`config.mk`:
```
export PLATFORM = ihp-sg13g2
export DESIGN_NAME = seven_seg_capture
export DESIGN_NICKNAME = d
export VERILOG_FILES = /design/src/rtl/ssd_pkg.sv /design/src/rtl/seg7_decode.sv /design/src/rtl/seven_seg_capture.sv
export SDC_FILE = /design/constraint.sdc
export NUM_CORES = 1
export LEC_CHECK = 0
export BUFFER_PORTS_ARGS = -buffer_cell sg13g2_buf_1
export CAP_MARGIN = 20
export CELL_PAD_IN_SITES_DETAIL_PLACEMENT = 0
export CELL_PAD_IN_SITES_GLOBAL_PLACEMENT = 1
export CORE_ASPECT_RATIO = 1.1
export CORE_UTILIZATION = 45
export CTS_CLUSTER_SIZE = 4
export DETAILED_ROUTE_END_ITERATION = 16
export GPL_ROUTABILITY_DRIVEN = 0
export HOLD_SLACK_MARGIN = 0.05
export PLACE_DENSITY = 0.78
export SYNTH_ARGS = -nofsm -noshare
export SYNTH_HDL_FRONTEND = slang
export SYNTH_SLANG_ARGS = --single-unit
export TNS_END_PERCENT = 5
```
`constraint.sdc`:
```
create_clock -name clk -period 2.4 [get_ports clk]
set_clock_uncertainty 0.05 [all_clocks]
set_input_delay 0.12 -clock clk [delete_from_list [all_inputs] [get_ports clk]]
set_output_delay 0.12 -clock clk [all_outputs]
set_load 0.02 [all_outputs]
```
`src/rtl/ssd_pkg.sv`:
```
`default_nettype none
// ============================================================================
// Module   : ssd_pkg
// Brief    : Shared 7-segment definitions (patterns, digit slots, helpers).
// Revision : 1.0 - initial release
// ============================================================================
package ssd_pkg;

    localparam int DIGITS       = 4;
    localparam int DIG_SEC_ONES = 0;
    localparam int DIG_SEC_TENS = 1;
    localparam int DIG_MIN_ONES = 2;
    localparam int DIG_MIN_TENS = 3;

    typedef logic [3:0] bcd_t;

    // Patterns are g..a, active-high.
    localparam logic [6:0] SEG_0 = 7'h3F;
    localparam logic [6:0] SEG_1 = 7'h06;
    localparam logic [6:0] SEG_2 = 7'h5B;
    localparam logic [6:0] SEG_3 = 7'h4F;
    localparam logic [6:0] SEG_4 = 7'h66;
    localparam logic [6:0] SEG_5 = 7'h6D;
    localparam logic [6:0] SEG_6 = 7'h7D;
    localparam logic [6:0] SEG_7 = 7'h07;
    localparam logic [6:0] SEG_8 = 7'h7F;
    localparam logic [6:0] SEG_9 = 7'h6F;

    typedef enum logic [1:0] {
        ST_WAIT   = 2'd0,
        ST_SETTLE = 2'd1,
        ST_HOLD   = 2'd2
    } cap_state_t;

    function automatic logic [1:0] onehot_idx(input logic [DIGITS-1:0] sel);
        logic [1:0] idx;
        idx = 2'd0;
        for (int i = 0; i < DIGITS; i++) begin
            if (sel[i]) idx = 2'(i);
        end
        return idx;
    endfunction

    function automatic logic [6:0] bcd_pair_bin(input bcd_t tens, input bcd_t ones);
        return (7'(tens) * 7'd10) + 7'(ones);
    endfunction

endpackage
`default_nettype wire

```
`src/rtl/seg7_decode.sv`:
```
`default_nettype none
// ============================================================================
// Module   : seg7_decode
// Brief    : Combinational 7-segment pattern to {BCD digit, invalid} decoder.
// Revision : 1.0 - initial release
// ============================================================================
module seg7_decode
    import ssd_pkg::*;
(
    input  logic [6:0] i_seg,
    output bcd_t       o_digit,
    output logic       o_invalid
);

    always_comb begin
        o_digit   = 4'd0;
        o_invalid = 1'b0;
        case (i_seg)
            SEG_0:   o_digit = 4'd0;
            SEG_1:   o_digit = 4'd1;
            SEG_2:   o_digit = 4'd2;
            SEG_3:   o_digit = 4'd3;
            SEG_4:   o_digit = 4'd4;
            SEG_5:   o_digit = 4'd5;
            SEG_6:   o_digit = 4'd6;
            SEG_7:   o_digit = 4'd7;
            SEG_8:   o_digit = 4'd8;
            SEG_9:   o_digit = 4'd9;
            default: o_invalid = 1'b1;
        endcase
    end

endmodule
`default_nettype wire

```
`src/rtl/seven_seg_capture.sv`:
```
`default_nettype none
// ============================================================================
// Module   : seven_seg_capture
// Brief    : Reconstructs the MM:SS value shown on a multiplexed 4-digit
//            7-segment display from its seg/dp/an pins.
//            SEVEN_SEG_CAPTURE_BIN_EN adds binary sec_bin/min_bin outputs.
// Revision : 1.0 - initial release
// ============================================================================
module seven_seg_capture
    import ssd_pkg::*;
#(
    parameter int STABLE_CYCLES  = 16,
    parameter bit SEG_ACTIVE_LOW = 1'b1,
    parameter bit AN_ACTIVE_LOW  = 1'b1
) (
    input  logic        clk,
    input  logic        rst_n,
    input  logic [6:0]  seg_in,
    input  logic        dp_in,
    input  logic [3:0]  an_in,
    output logic [15:0] bcd_out,
    output logic [3:0]  dp_out,
    output logic        frame_valid,
    output logic        frame_err
`ifdef SEVEN_SEG_CAPTURE_BIN_EN
    ,
    output logic [5:0]  sec_bin,
    output logic [5:0]  min_bin
`endif
);

    localparam int                 c_cnt_w    = $clog2(STABLE_CYCLES + 1);
    localparam logic [c_cnt_w-1:0] c_stable   = c_cnt_w'(STABLE_CYCLES);
    localparam logic [c_cnt_w-1:0] c_cnt_one  = c_cnt_w'(1);
    localparam logic [6:0]         c_seg_idle = {7{SEG_ACTIVE_LOW}};
    localparam logic               c_dp_idle  = SEG_ACTIVE_LOW;
    localparam logic [3:0]         c_an_idle  = {4{AN_ACTIVE_LOW}};

    logic [6:0]         r_seg_s1, r_seg_s2, r_prev_seg, w_seg;
    logic               r_dp_s1, r_dp_s2, r_prev_dp, w_dp;
    logic [3:0]         r_an_s1, r_an_s2, r_prev_an, w_an;
    logic               w_changed, w_onehot, w_capture, w_frame_done;
    logic [1:0]         w_idx;
    bcd_t               w_dec_digit;
    logic               w_dec_inv;
    cap_state_t         r_state;
    logic [c_cnt_w-1:0] r_cnt;
    bcd_t               r_slot_bcd [DIGITS];
    logic [DIGITS-1:0]  r_slot_dp, r_slot_inv, r_mask;
    logic [15:0]        r_bcd_out;
    logic [3:0]         r_dp_out;
    logic               r_frame_valid, r_frame_err, w_bin_err;

    always_ff @(posedge clk or negedge rst_n) begin
        if (!rst_n) begin
            r_seg_s1 <= c_seg_idle;
            r_seg_s2 <= c_seg_idle;
            r_dp_s1  <= c_dp_idle;
            r_dp_s2  <= c_dp_idle;
            r_an_s1  <= c_an_idle;
            r_an_s2  <= c_an_idle;
        end else begin
            r_seg_s1 <= seg_in;
            r_seg_s2 <= r_seg_s1;
            r_dp_s1  <= dp_in;
            r_dp_s2  <= r_dp_s1;
            r_an_s1  <= an_in;
            r_an_s2  <= r_an_s1;
        end
    end

    assign w_seg = r_seg_s2 ^ c_seg_idle;
    assign w_dp  = r_dp_s2 ^ c_dp_idle;
    assign w_an  = r_an_s2 ^ c_an_idle;

    always_ff @(posedge clk or negedge rst_n) begin
        if (!rst_n) begin
            r_prev_seg <= '0;
            r_prev_dp  <= 1'b0;
            r_prev_an  <= '0;
        end else begin
            r_prev_seg <= w_seg;
            r_prev_dp  <= w_dp;
            r_prev_an  <= w_an;
        end
    end

    assign w_changed = (w_seg != r_prev_seg) || (w_dp != r_prev_dp) || (w_an != r_prev_an);
    assign w_onehot  = (w_an != 4'd0) && ((w_an & (w_an - 4'd1)) == 4'd0);
    assign w_capture = (r_state == ST_SETTLE) && !w_changed && (r_cnt == c_stable);
    assign w_idx     = onehot_idx(w_an);

    seg7_decode u_decode (
        .i_seg     (w_seg),
        .o_digit   (w_dec_digit),
        .o_invalid (w_dec_inv)
    );

    // Counter saturates at c_stable: HOLD keeps it there without recapturing.
    always_ff @(posedge clk or negedge rst_n) begin
        if (!rst_n) begin
            r_state <= ST_WAIT;
            r_cnt   <= '0;
        end else begin
            case (r_state)
                ST_SETTLE, ST_HOLD: begin
                    if (w_changed) begin
                        if (w_onehot) begin
                            r_state <= ST_SETTLE;
                            r_cnt   <= c_cnt_one;
                        end else begin
                            r_state <= ST_WAIT;
                            r_cnt   <= '0;
                        end
                    end else if (r_state == ST_SETTLE) begin
                        if (r_cnt == c_stable) begin
                            r_state <= ST_HOLD;
                        end else begin
                            r_cnt <= r_cnt + c_cnt_one;
                        end
                    end
                end
                default: begin
                    if (w_onehot) begin
                        r_state <= ST_SETTLE;
                        r_cnt   <= c_cnt_one;
                    end else begin
                        r_state <= ST_WAIT;
                        r_cnt   <= '0;
                    end
                end
            endcase
        end
    end

    assign w_frame_done = (r_mask == 4'hF);

    always_ff @(posedge clk or negedge rst_n) begin
        if (!rst_n) begin
            for (int i = 0; i < DIGITS; i++) r_slot_bcd[i] <= '0;
            r_slot_dp     <= '0;
            r_slot_inv    <= '0;
            r_mask        <= '0;
            r_bcd_out     <= '0;
            r_dp_out      <= '0;
            r_frame_valid <= 1'b0;
            r_frame_err   <= 1'b0;
        end else begin
            r_frame_valid <= w_frame_done;
            if (w_frame_done) begin
                r_bcd_out   <= {r_slot_bcd[DIG_MIN_TENS], r_slot_bcd[DIG_MIN_ONES],
                                r_slot_bcd[DIG_SEC_TENS], r_slot_bcd[DIG_SEC_ONES]};
                r_dp_out    <= r_slot_dp;
                r_frame_err <= (|r_slot_inv) | w_bin_err;
                r_slot_inv  <= '0;
            end
            // A capture landing on the frame cycle still wins its own slot bit.
            if (w_capture) begin
                r_slot_bcd[w_idx] <= w_dec_digit;
                r_slot_dp[w_idx]  <= w_dp;
                r_slot_inv[w_idx] <= w_dec_inv;
            end
            r_mask <= (w_frame_done ? 4'h0 : r_mask) | (w_capture ? w_an : 4'h0);
        end
    end

`ifdef SEVEN_SEG_CAPTURE_BIN_EN
    logic [6:0] w_sec_raw, w_min_raw;
    logic [5:0] r_sec_bin, r_min_bin;

    assign w_sec_raw = bcd_pair_bin(r_slot_bcd[DIG_SEC_TENS], r_slot_bcd[DIG_SEC_ONES]);
    assign w_min_raw = bcd_pair_bin(r_slot_bcd[DIG_MIN_TENS], r_slot_bcd[DIG_MIN_ONES]);
    assign w_bin_err = (w_sec_raw > 7'd59) || (w_min_raw > 7'd59);

    always_ff @(posedge clk or negedge rst_n) begin
        if (!rst_n) begin
            r_sec_bin <= '0;
            r_min_bin <= '0;
        end else if (w_frame_done) begin
            r_sec_bin <= (w_sec_raw > 7'd59) ? 6'd59 : w_sec_raw[5:0];
            r_min_bin <= (w_min_raw > 7'd59) ? 6'd59 : w_min_raw[5:0];
        end
    end

    assign sec_bin = r_sec_bin;
    assign min_bin = r_min_bin;
`else
    assign w_bin_err = 1'b0;
`endif

    assign bcd_out     = r_bcd_out;
    assign dp_out      = r_dp_out;
    assign frame_valid = r_frame_valid;
    assign frame_err   = r_frame_err;

endmodule
`default_nettype wire

```
# [After elaboration in Yosys (flattened, before gate mapping)]
# Index checks and enable logic that the tools add are counted.
[word_totals] ff_bits=93 inputBits=14 output_inout_bits=22 wordCells=95
[classes] n_addsub=2 n_lt_le_gt_ge=4 n_eq_ne=20 n_mux=26 bitwise=6 reduce_logical=15
[ops] operator="equality test 7 bit (second input constant)" n=7
[ops] operator="one-hot mux 4 bit (9 select lines)" n=1
[ops] operator="two-way mux 4 bit" n=5
[ops] operator="two-way mux 5 bit" n=4
[ops] operator="bitwise mux 16 bit" n=1
[ops] operator="equality test 7 x 3 -> 1 bit (second input constant)" n=2
[ops] operator="two-way mux 2 bit" n=6
[ops] operator="OR reduction 10 bit" n=1
[ops] operator="!= test 3 bit (second input constant)" n=3
[ops] operator="bitwise mux 4 bit" n=2
[ops] operator="demux 4 bit (select 2 bit)" n=1
[ops] operator="equality test 7 x 6 -> 1 bit (second input constant)" n=1
[ops] operator="!= test 7 bit" n=1
[ops] operator="NOT 7 bit" n=1
[ops] operator="adder 5 x 1 -> 5 bit (second input constant)" n=1
[ops] operator="equality test 5 bit (second input constant)" n=1
[ops] operator="logical AND 1 bit" n=5
[ops] operator="two-way mux 1 bit" n=5
[ops] operator="AND 4 bit" n=1
[ops] operator="equality test 4 bit (second input constant)" n=1
[ops] operator="logical NOT 4 bit" n=1
[ops] operator="!= test 4 bit" n=1
[ops] operator="NOT 4 bit" n=1
[ops] operator="bitwise OR 4 bit" n=1
[ops] operator="17 further kinds" n=19

# [Depth between registers and ports, before layout]
[logic_depth] depth_word=10 depth_mapped=8

# [By module]
# From an unflattened synthesis, not the netlist that was laid out.
[unflattened] cells_unflattened=272 hier_area_um2=6671.4
[modules_own_cells] mod="seven_seg_capture" n_inst=1 cells_each=241 area_per_inst_um2=6368.4 seq_area_each_um2=4556.0
[modules_own_cells] mod="seg7_decode" n_inst=1 cells_each=31 area_per_inst_um2=303.0 seq_area_each_um2=0.0

# [Worst setup path after synthesis]
# No wires, ideal clock.
[synth_path] path_kind="register -> register" start="register r_seg_s2[5]" end="register r_slot_bcd[4] (netlist bit)" arrival_time_ns=1.260 t_required_ns=2.228 path_slack_ns=0.968 stages_incl_launch_ff=7 path_buffers=1 cell_sequence="dfrbpq_1 buf_16 xor2_1 nor4_2 nand3_1 nor4_2 mux2_1"
[synth_between] elab_chain_cells=7 word_cells_on_any_way=18 cone_classes="eq/ne (10); mux (2); bitwise (1); reduce/logical (5)"
[synth_lines] item="start: declaration" line="seven_seg_capture.sv:39" text="logic [6:0] r_seg_s1, r_seg_s2, r_prev_seg, w_seg;"
[synth_lines] item="start signal: assignment" line="seven_seg_capture.sv:57" text="r_seg_s2 <= c_seg_idle;"
[synth_lines] item="start signal: assignment" line="seven_seg_capture.sv:64" text="r_seg_s2 <= r_seg_s1;"
[synth_lines] item="NOT 7 bit (no line) *"
[synth_lines] item="branches (longest 6 deep; another with bitwise mux 16 bit)"
[synth_lines] item="end signal: indexed assignment" line="seven_seg_capture.sv:159" text="r_slot_bcd[w_idx] <= w_dec_digit;"
[synth_lines] item="end: declaration" line="seven_seg_capture.sv:48" text="bcd_t r_slot_bcd [DIGITS];"
# Mark *: on every way between the ends.
# A chain may end at the register's enable or synchronous reset.

# [Worst setup path in the final report]
[layout_path] start="register r_an_s2[3]" end="register r_slot_inv[1]"
[layout_between] elab_chain_cells=8 word_cells_on_any_way=14 cone_classes="order compare (2); eq/ne (1); mux (5); bitwise (1); reduce/logical (5)"
[layout_lines] item="start: declaration" line="seven_seg_capture.sv:41" text="logic [3:0] r_an_s1, r_an_s2, r_prev_an, w_an;"
[layout_lines] item="start signal: assignment" line="seven_seg_capture.sv:61" text="r_an_s2 <= c_an_idle;"
[layout_lines] item="start signal: assignment" line="seven_seg_capture.sv:68" text="r_an_s2 <= r_an_s1;"
[layout_lines] item="NOT 4 bit (no line) *"
[layout_lines] item="two-way mux 2 bit" line="ssd_pkg.sv:39" text="if (sel[i]) idx = 2'(i);"
[layout_lines] item="less-than comparator 2 x 3 -> 1 bit (implied by the code) or >= comparator 2 x 1 -> 1 bit (tied branches)" line="seven_seg_capture.sv:161" text="r_slot_inv[w_idx] <= w_dec_inv;"
[layout_lines] item="logical AND 1 bit (implied by the code)" line="seven_seg_capture.sv:161"
[layout_lines] item="two-way mux 1 bit (implied by the code)" line="seven_seg_capture.sv:161"
[layout_lines] item="demux 1 bit (select 2 bit)" line="seven_seg_capture.sv:161"
[layout_lines] item="bitwise mux 4 bit" line="seven_seg_capture.sv:161"
[layout_lines] item="two-way mux 4 bit *" line="seven_seg_capture.sv:158" text="if (w_capture) begin"
[layout_lines] item="end signal: indexed assignment" line="seven_seg_capture.sv:161"
[layout_lines] item="end: declaration" line="seven_seg_capture.sv:49" text="logic [DIGITS-1:0] r_slot_dp, r_slot_inv, r_mask;"
# Every way passes the cells marked *; elsewhere a longest branch is shown, timed or not.

==> metrics.txt <==
outcome=complete, but fails checks; failing checks=fanout limit; cts repair resizes=0; Synth Area per Inst=24.4 um^2; Tmin final=1.70 ns; Metal3 Wirelength=3960 um; cell accounting for the most synthesized area=dfrbpq_1; Clock Sinks=93; Pwr Density=402 nW/um^2; Register Area=4560 um^2; syn nets=293; Mapped Area=6800 um^2; DR pass1 iterations=4; largest net degree at the start of global routing=17; flip-flop and latch count after synthesis=93; proportion of synthesized area in mux cells=12.0%; Starting Density=46.7%; # rows=33; Num CTS Buffers=17; max-cap violations=0; initial antenna violation count=0; crit path max fanout=8; Tightest Pin Transition=0.568 ns; DRT Metal2 WL=5030 um; share of cells above drive strength 1=6.98%; largest family of logic cells by synthesized area=multiplexers; CTS max path bufs=2; RSZ-0062 raised after global routing=false; post-DR vias/cell=5.94; Post-Place Worst Slack=0.727 ns; ranking of synthesized cells by area=dfrbpq_1 67%, mux2_1 12%, xor2_1 2.8%; drt drc=0; Antenna Cells=0; clk root buf=buf_4; core area=14500 um^2; I/O pins=36; Die Wd=152 um; Vias=2125; Syn Inst Count=279; H-Tree Depth=4; DIE AREA=24900 um^2; nets=371; CTS Hold Bufs=12; HP Class=primary input to async pin; synthesis-to-finish area growth=12.7%; Seq/Total Area, Yosys=67.0%; XOR/XNOR Fraction of Synth Area=2.78%; Post-CTS Setup Bufs=0; 1st-iter DRT viols=134; post-DP HPWL=6520 um; final period utilization=70.9%; die height=164 um; Ys Warns=1; Buffers on Ports=35; # setup viols final=0; clk slew on worst S/H paths=0.04 ns; CP arrival=1.88 ns; vias in the first global route=2307; CTS tree=built; number of tapcells=0; Final ANT Viol Nets=0; Fmax=588 MHz; Pins Over Slew Limit=0; Rel. slew slack=77.4%; Overall Global Routing Usage=5.61%; Crit Path Category=register to register; peak supply drop=3.17 mV; Final Hold Fails=0; Crit. End Element=register; Worst-Skew Late Latency=0.34 ns; Setup TNS=0 ns; gr ovfl total=0; Metal4 wire len=112 um; final hold slack=0.0579 ns; multi-input logic area=1940 um^2; share of the synthesized area in the top cell type=67.0%; average routed wire per standard cell=25.4 um; Fillers=764; Lkg Pwr=478 nW; CP required=2.57 ns; simple-gate share of the synthesized area=9.58%; max-fanout violation count=1; Netlist cell types=28; final WL=9110 um; compound-cell area share of the yosys netlist=4.19%; post-route setup slack=0.698 ns; first-pass GRT wire length=15400 um; Startpoint Class=register
layer usage:
layer	track usage (%)	up-vias	part of all wire [%]
Metal1	-	1192	-
Metal2	14.7	907	55
Metal3	8.53	26	44
Metal4	0.0565	0	1.2
Metal5	0	-	0
cell families after synthesis:
group	Yosys count
compound gates	30
xor+xnor	13
buf+inv	35
flops	93
mux	45
simple gates	63
worst max-delay path, stage by stage, from the launching register on:
cell and delay (ns):
dfrbpq_1 0.28, xor2_1 0.12, nor4_2 0.20, and3_1 0.20, nand4_1 0.49, mux2_1 0.24
synth_stat cells (all sizes together):
cell type / n
a21o: 1
a21oi: 10
a22oi: 5
and2: 7
and3: 1
buf: 12
dfrbpq: 93
inv: 23
mux2: 45
nand2: 4
nand2b: 8
nand3: 6
nand3b: 2
nand4: 4
nor2: 9
nor2b: 2
nor3: 4
nor4: 9
o21ai: 14
or2: 2
or3: 4
or4: 1
xor2: 13
flip-flops by register name, indices dropped and copies added, names as in the netlist, 5 cells and up:
| signal | count |
|---|---|
| r_slot_bcd | 16 |
| r_seg_s2 | 7 |
| r_cnt | 5 |
| r_prev_seg | 7 |
| bcd_out | 16 |
| r_seg_s1 | 7 |
where the power goes:
group | internal, mW | total, mW | switching [mW]
combinational | 0.0363 | 0.0818 | 0.0454
sequential | 2.11 | 2.12 | 0.0151
clock | 0.507 | 0.874 | 0.367
placed cells by master (no fill, tap or decap):
cell type / count
a21o_1: 1
a21oi_1: 10
a22oi_1: 5
and2_1: 7
and3_1: 1
buf_1: 58
buf_2: 1
buf_4: 1
buf_8: 16
dfrbpq_1: 93
dlygate4sd3_1: 12
inv_1: 26
mux2_1: 45
nand2_1: 4
nand2b_1: 8
nand3_1: 6
nand3b_1: 2
nand4_1: 4
nor2_1: 9
nor2b_1: 2
nor3_1: 4
nor4_1: 5
nor4_2: 4
o21ai_1: 14
or2_2: 2
or3_1: 4
or4_2: 1
xor2_1: 13
final timing paths:
path	from	to	slack, ns	cells past startpoint
worst max-delay path	r_an_s2[3]	r_slot_inv[1]	0.70	5
worst min-delay path	rst_n	r_an_s1[1]	0.06	1
worst max register to register	r_an_s2[3]	r_slot_inv[1]	0.70	5
worst min register to register	r_an_s1[3]	r_an_s2[3]	0.14	0
max in group asynchronous	rst_n	bcd_out[13]	1.58	4
min in group clk	r_an_s1[3]	r_an_s2[3]	0.14	0
area by class of cell:
type,instances,share of cell area [%]
Inverter,23,1.64
Clock inverter,3,0.213
Clock buffer,17,5.12
Multi-Input combinational cell,151,25.4
Timing Repair Buffer,71,8.18
Sequential cell,93,59.5
through the flow:
step	total power, mW	util, %	area, um^2	instances
2_1_floorplan	2.18	-	6800	279
3_3_place_gp	2.21	48.5	7050	326
5_1_grt	3.18	52.6	7660	358
4_1_cts	3.10	52.6	7660	358
3_5_place_dp	2.21	48.5	7050	326
6_report	3.08	52.6	7660	358
Power figures use the tool's default switching activity.
